[config.mk]
export PLATFORM = asap7
export DESIGN_NAME = mimc_mod_reduce
export DESIGN_NICKNAME = d
export VERILOG_FILES = /design/src/rtl/mimc_mod_reduce.sv
export SDC_FILE = /design/constraint.sdc
export NUM_CORES = 2
export LEC_CHECK = 0
export BUFFER_PORTS_ARGS = -buffer_cell BUFx3_ASAP7_75t_R
export CORE_ASPECT_RATIO = 1.1
export CORE_MARGIN = 1.5
export CORE_UTILIZATION = 54
export CORNER = BC
export DETAILED_ROUTE_END_ITERATION = 6
export PLACE_DENSITY = 0.86
export SLEW_MARGIN = 20
export SYNTH_ARGS = -nofsm -noshare
export SYNTH_HDL_FRONTEND = slang
export SYNTH_SLANG_ARGS = --single-unit
[constraint.sdc]
# times in ps, capacitances in fF
create_clock -name clk -period 348 [get_ports clk]
set_input_delay 34.8 -clock clk [delete_from_list [all_inputs] [get_ports clk]]
set_output_delay 34.8 -clock clk [all_outputs]
set_load 0.5 [all_outputs]
[src/rtl/mimc_mod_reduce.sv]
// mimc_mod_reduce
//   Sequential restoring-division reducer: computes x mod PRIME (and,
//   optionally, floor(x / PRIME)) one operand bit per clock, MSB first.
//   Parameters:
//     WIDTH    - modulus / remainder width
//     IN_WIDTH - operand width (IN_WIDTH >= WIDTH)
//     PRIME    - modulus, 1 < PRIME < 2^WIDTH
//   Ports:
//     clk, rst_n           - clock, asynchronous active-low reset
//     in_valid / in_ready  - operand handshake (accepted only in IDLE)
//     in_data              - operand x
//     out_valid / out_ready- result handshake (held until out_ready)
//     out_rem              - x mod PRIME, zero while out_valid=0
//     out_quot             - floor(x / PRIME), zero while out_valid=0
//   Build option:
//     MIMC_MOD_QUOTIENT_EN - when defined, adds out_quot and the quotient
//                            shift register; remainder and timing unchanged.
module mimc_mod_reduce #(
   parameter int unsigned      WIDTH    = 256,
   parameter int unsigned      IN_WIDTH = 512,
   parameter logic [WIDTH-1:0] PRIME    = 256'd21888242871839275222246405745257275088548364400416034343698204186575808495617
) (
   input  logic                clk,
   input  logic                rst_n,
   input  logic                in_valid,
   output logic                in_ready,
   input  logic [IN_WIDTH-1:0] in_data,
   output logic                out_valid,
   input  logic                out_ready,
   output logic [WIDTH-1:0]    out_rem
`ifdef MIMC_MOD_QUOTIENT_EN
   ,
   output logic [IN_WIDTH-1:0] out_quot
`endif
);

   localparam int unsigned CW = $clog2(IN_WIDTH + 1);

   typedef enum logic [1:0] {IDLE, BUSY, DONE} state_t;

   state_t              state_q, state_d;
   logic [IN_WIDTH-1:0] x_q;
   logic [WIDTH-1:0]    r_q;
   logic [CW-1:0]       cnt_q;
   logic                last_step;

   logic [WIDTH:0]      r_ext;
   logic [WIDTH:0]      r_sub;
   logic                ge;
   logic [WIDTH-1:0]    r_step;

   // One restoring step: bring in the next operand bit, subtract PRIME if it fits.
   // Remainder stays below PRIME, so WIDTH+1 bits always suffice.
   always_comb begin
      r_ext  = {r_q, x_q[IN_WIDTH-1]};
      ge     = (r_ext >= {1'b0, PRIME});
      r_sub  = r_ext - {1'b0, PRIME};
      r_step = ge ? r_sub[WIDTH-1:0] : r_ext[WIDTH-1:0];
   end

   assign last_step = (cnt_q == CW'(IN_WIDTH - 1));

   always_comb begin
      state_d = state_q;
      case (state_q)
         IDLE:    if (in_valid)  state_d = BUSY;
         BUSY:    if (last_step) state_d = DONE;
         DONE:    if (out_ready) state_d = IDLE;
         default: state_d = IDLE;
      endcase
   end

   assign in_ready  = (state_q == IDLE);
   assign out_valid = (state_q == DONE);
   assign out_rem   = out_valid ? r_q : '0;

   always_ff @(posedge clk or negedge rst_n) begin
      if (!rst_n) begin
         state_q <= IDLE;
         x_q     <= '0;
         r_q     <= '0;
         cnt_q   <= '0;
      end else begin
         state_q <= state_d;
         case (state_q)
            IDLE: begin
               if (in_valid) begin
                  x_q   <= in_data;
                  r_q   <= '0;
                  cnt_q <= '0;
               end
            end
            BUSY: begin
               x_q   <= x_q << 1;
               r_q   <= r_step;
               cnt_q <= cnt_q + 1'b1;
            end
            default: ;
         endcase
      end
   end

`ifdef MIMC_MOD_QUOTIENT_EN
   logic [IN_WIDTH-1:0] q_q;

   always_ff @(posedge clk or negedge rst_n) begin
      if (!rst_n) begin
         q_q <= '0;
      end else if (state_q == IDLE && in_valid) begin
         q_q <= '0;
      end else if (state_q == BUSY) begin
         q_q <= (q_q << 1) | IN_WIDTH'(ge);
      end
   end

   assign out_quot = out_valid ? q_q : '0;
`endif

endmodule

==> flow_metrics.py <==
metrics = {
    "power": {
        "ir_drop_v": 0.0129,
        "leakage_uw": 0.649,
        "p_per_area_nw_per_um2": 22200,
    },
    "floorplan": {
        "pin_count": 774,
        "die_y_um": 44.1,
        "initial_core_util_pct": 54.5,
        "rows": 151,
        "design.die.area_sq_um": 1780,
        "coreArea_sq_um": 1520,
        "die_w_um": 40.3,
    },
    "sta": {
        "grt_setup_unrepaired": "yes",
        "maxSlewHeadroom_pct": -4.91,
        "finalSetupViolCount": 283,
        "tightest_slew_ps": 336,
        "fin_crit_ps": 374,
        "post-route-period-util_pct": 107,
        "hold_viol": 0,
        "skew_ps": 15.4,
        "setup_ws_ps": -25.8,
        "tns_ps": -3970,
        "fmax_ghz": 2.67,
        "hold_ws_ps": 3.88,
        "drv_slew": 28,
    },
    "synth": {
        "synth.area.top_cells": "DFFASRHQNx1 (36%), OA211x2 (8.5%), AOI21x1 (7.8%)",
        "synth.top_cell.area_share_pct": 35.7,
        "ys_ff_latch": 780,
        "yosysSeqAreaShare_pct": 35.7,
        "synth_top_area_cell": "DFFASRHQNx1",
        "syn_avg_cell_area_sq_um": 0.136,
        "syn_inst": 6112,
        "syn-cell-area_sq_um": 829,
        "yosys_warnings": 1,
        "yosysUniqueCellTypes": 40,
    },
    "placed_design": {
        "place.gp.congestion": 0.722,
        "hpwl_mm": 21.8,
        "io_buffers": 773,
        "dp_slack_ps": -16.9,
        "place_area_sq_um": 962,
    },
    "cells_and_area": {
        "drive_gt1_share_pct": 47.0,
        "area_growth_pct": 33.6,
        "insertedDiodeCount": 0,
        "final_common_cell": "BUFx2",
        "postLayoutCellArea_sq_um": 1110,
        "final_cell_mix": "BUFx2 (1,551), BUFx3 (1,357), DFFASRHQNx1 (780), TIEHIx1 (780), NAND2x1 (693)",
        "finish.utilization_pct": 72.8,
        "nNetsFinal": 9914,
        "nFillCells": 5723,
    },
    "route": {
        "vias": 91600,
        "drtIter0Drc": 3583,
        "wl_per_cell_um": 3.77,
        "postRouteAntennaNets": 0,
        "drt-m2-wl_mm": 7.89,
        "drc": 0,
        "dr.pass1.iters": 6,
        "wl_m3_mm": 17.5,
        "wl_mm": 37.0,
        "vias_per_cell": 9.34,
        "wl_m4_mm": 7.05,
    },
    "critical_path": {
        "worstPathMaxFanout": 139,
        "worstPathCellList": "INVx2 > NAND2x2 > BUFx24 > BUFx24 > NAND2x1 > BUFx2 > OA211x2 > BUFx2 > AOI21x1",
        "cp_slowest_stage_delay_ps": 49,
        "cp.arrival_ps": 456,
        "worstSetupStartpoint": "state_q[0]",
        "critPathSlowestCell": "DFFASRHQNx1",
        "path_class": "flop to flop",
        "start_kind": "flop",
        "crit-reg2reg-launch": "state_q[0]",
        "endpoint_kind": "flop",
        "cp.required_ps": 430,
    },
    "global_routing": {
        "gr-total-overflow": 0,
        "grt_pass1_wl_mm": 50.1,
        "first_global_vias": 78800,
        "grt.total_usage_pct": 23.0,
        "grt_max_degree": 143,
    },
    "hold_path": {
        "hold_path.class": "primary input to flop",
        "hold_start": "in_data[476]",
    },
    "clock_tree": {
        "clockBufferDepth": 3,
        "clk_pin_slew_ps": 17,
        "clock_latency_ps": 90,
        "cts_made_buffers": 42,
        "cts-root-buf": "BUFx8",
        "cts_tree": "done",
        "cts_sinks": 780,
        "htreeDepth": 2,
    },
    "run_status": {
        "violations": "max-slew violations, negative setup slack",
        "status": "finished, violations left",
    },
    "flow_run": {
        "cap_violations": 0,
    },
}
-- sequential cells by signal, summed over array words and instances (netlist names) --
| signal | cells |
|---|---|
| x_q | 512 |
| state_q | 2 |
| cnt_q | 10 |
| r_q | 256 |
-- kinds of logic (layout without fill, tap and decap cells) --
family,after synthesis,after routing,share of synthesized area (%)
flops,780,780,35.7
buf+inv,863,3403,6.60
xor+xnor,146,146,2.83
compound gates,2200,2200,30.9
simple gates,2122,2123,24.0
other cells,1,780,0.00528
-- power breakdown --
group | switching, uW | total [uW] | internal, uW | leakage (uW)
combinational | 7610 | 15000 | 7350 | 0.539
sequential | 1440 | 6890 | 5450 | 0.0930
clock | 1430 | 2730 | 1310 | 0.0172
-- final timing paths --
path                       endpoint  slack, ps  cells past startpoint
max                        x_q[222]        -26                      9
min                        x_q[476]          4                      6
max reg2reg                x_q[222]        -26                      9
min reg2reg                x_q[449]         39                      1
max in group asynchronous  x_q[181]        235                      6
min in group asynchronous  x_q[246]         12                      5
-- through the flow --
stage / total power (uW) / instances
CTS: 23500 / 9769
global route: 24800 / 9810
detailed placement: 20300 / 8116
floorplan: 17200 / 6891
finish: 24600 / 9810
global placement: 20100 / 8116
-- critical path: cells and delay by family (launching register included) --
family / cells / cell delay [ps]
buffers and inverters: 5 / 114
AND/OR/NAND/NOR: 2 / 75
flip-flops: 1 / 49
AO/OA/AOI/OAI: 2 / 26
-- final cells by class --
type                       count  area (sq um)  area share (%)
multi-input combinational   4469           480            43.3
sequential                   780           296            26.7
timing repair buffer        3034           254            23.0
tie                          780          34.1            3.08
clock buffer                  57          15.2            1.37
inverter                     291          12.8            1.16
tap                          378          11.0           0.996
clock inverter                21          4.02           0.363
-- synth_stat cells, drive strengths merged --
cell type and number:
AO221 24, AOI21 557, AOI22 6, XNOR2 132, OA211 603, XOR2 14, NAND3 40, AND4 126
DFFASRHQN 780, OA22 18, OR2 118, INV 291, AO22 22, OAI22 47, OA33 4, OR3 203
AND3 380, NAND2 696, OA221 8, OA21 219, AOI211 21, NOR2 112, AO32 217, AO21 274
NOR3 19, BUF 572, OR5 87, OAI21 128, AND5 68, AND2 125, TIEHI 1, AO211 10
OR4 148, OA31 14, OA222 4, AO31 15, AOI221 9
-- what timing repair did --
| item | CTS | global route |
|---|---|---|
| hold buffers | 1545 | 1 |
| endpoints found under the hold margin | 640 | 1 |
| setup buffers | 20 | 32 |
| cloned | 10 | 5 |
| endpoints found under the setup margin | 270 | 327 |
| pin swaps | 67 | 58 |
-- per-layer routing --
layer  track usage [%]  vias to the layer above  share of wire (%)
M7               0.607                        -               0.44
M6               0.631                       56               0.52
M5                14.3                      177                 11
M4                8.65                     3117                 19
M3                46.9                    14200                 47
M2                42.7                    45600                 21
M1                   -                    28400                  -
No activity file was read; power rests on OpenSTA's default activity.
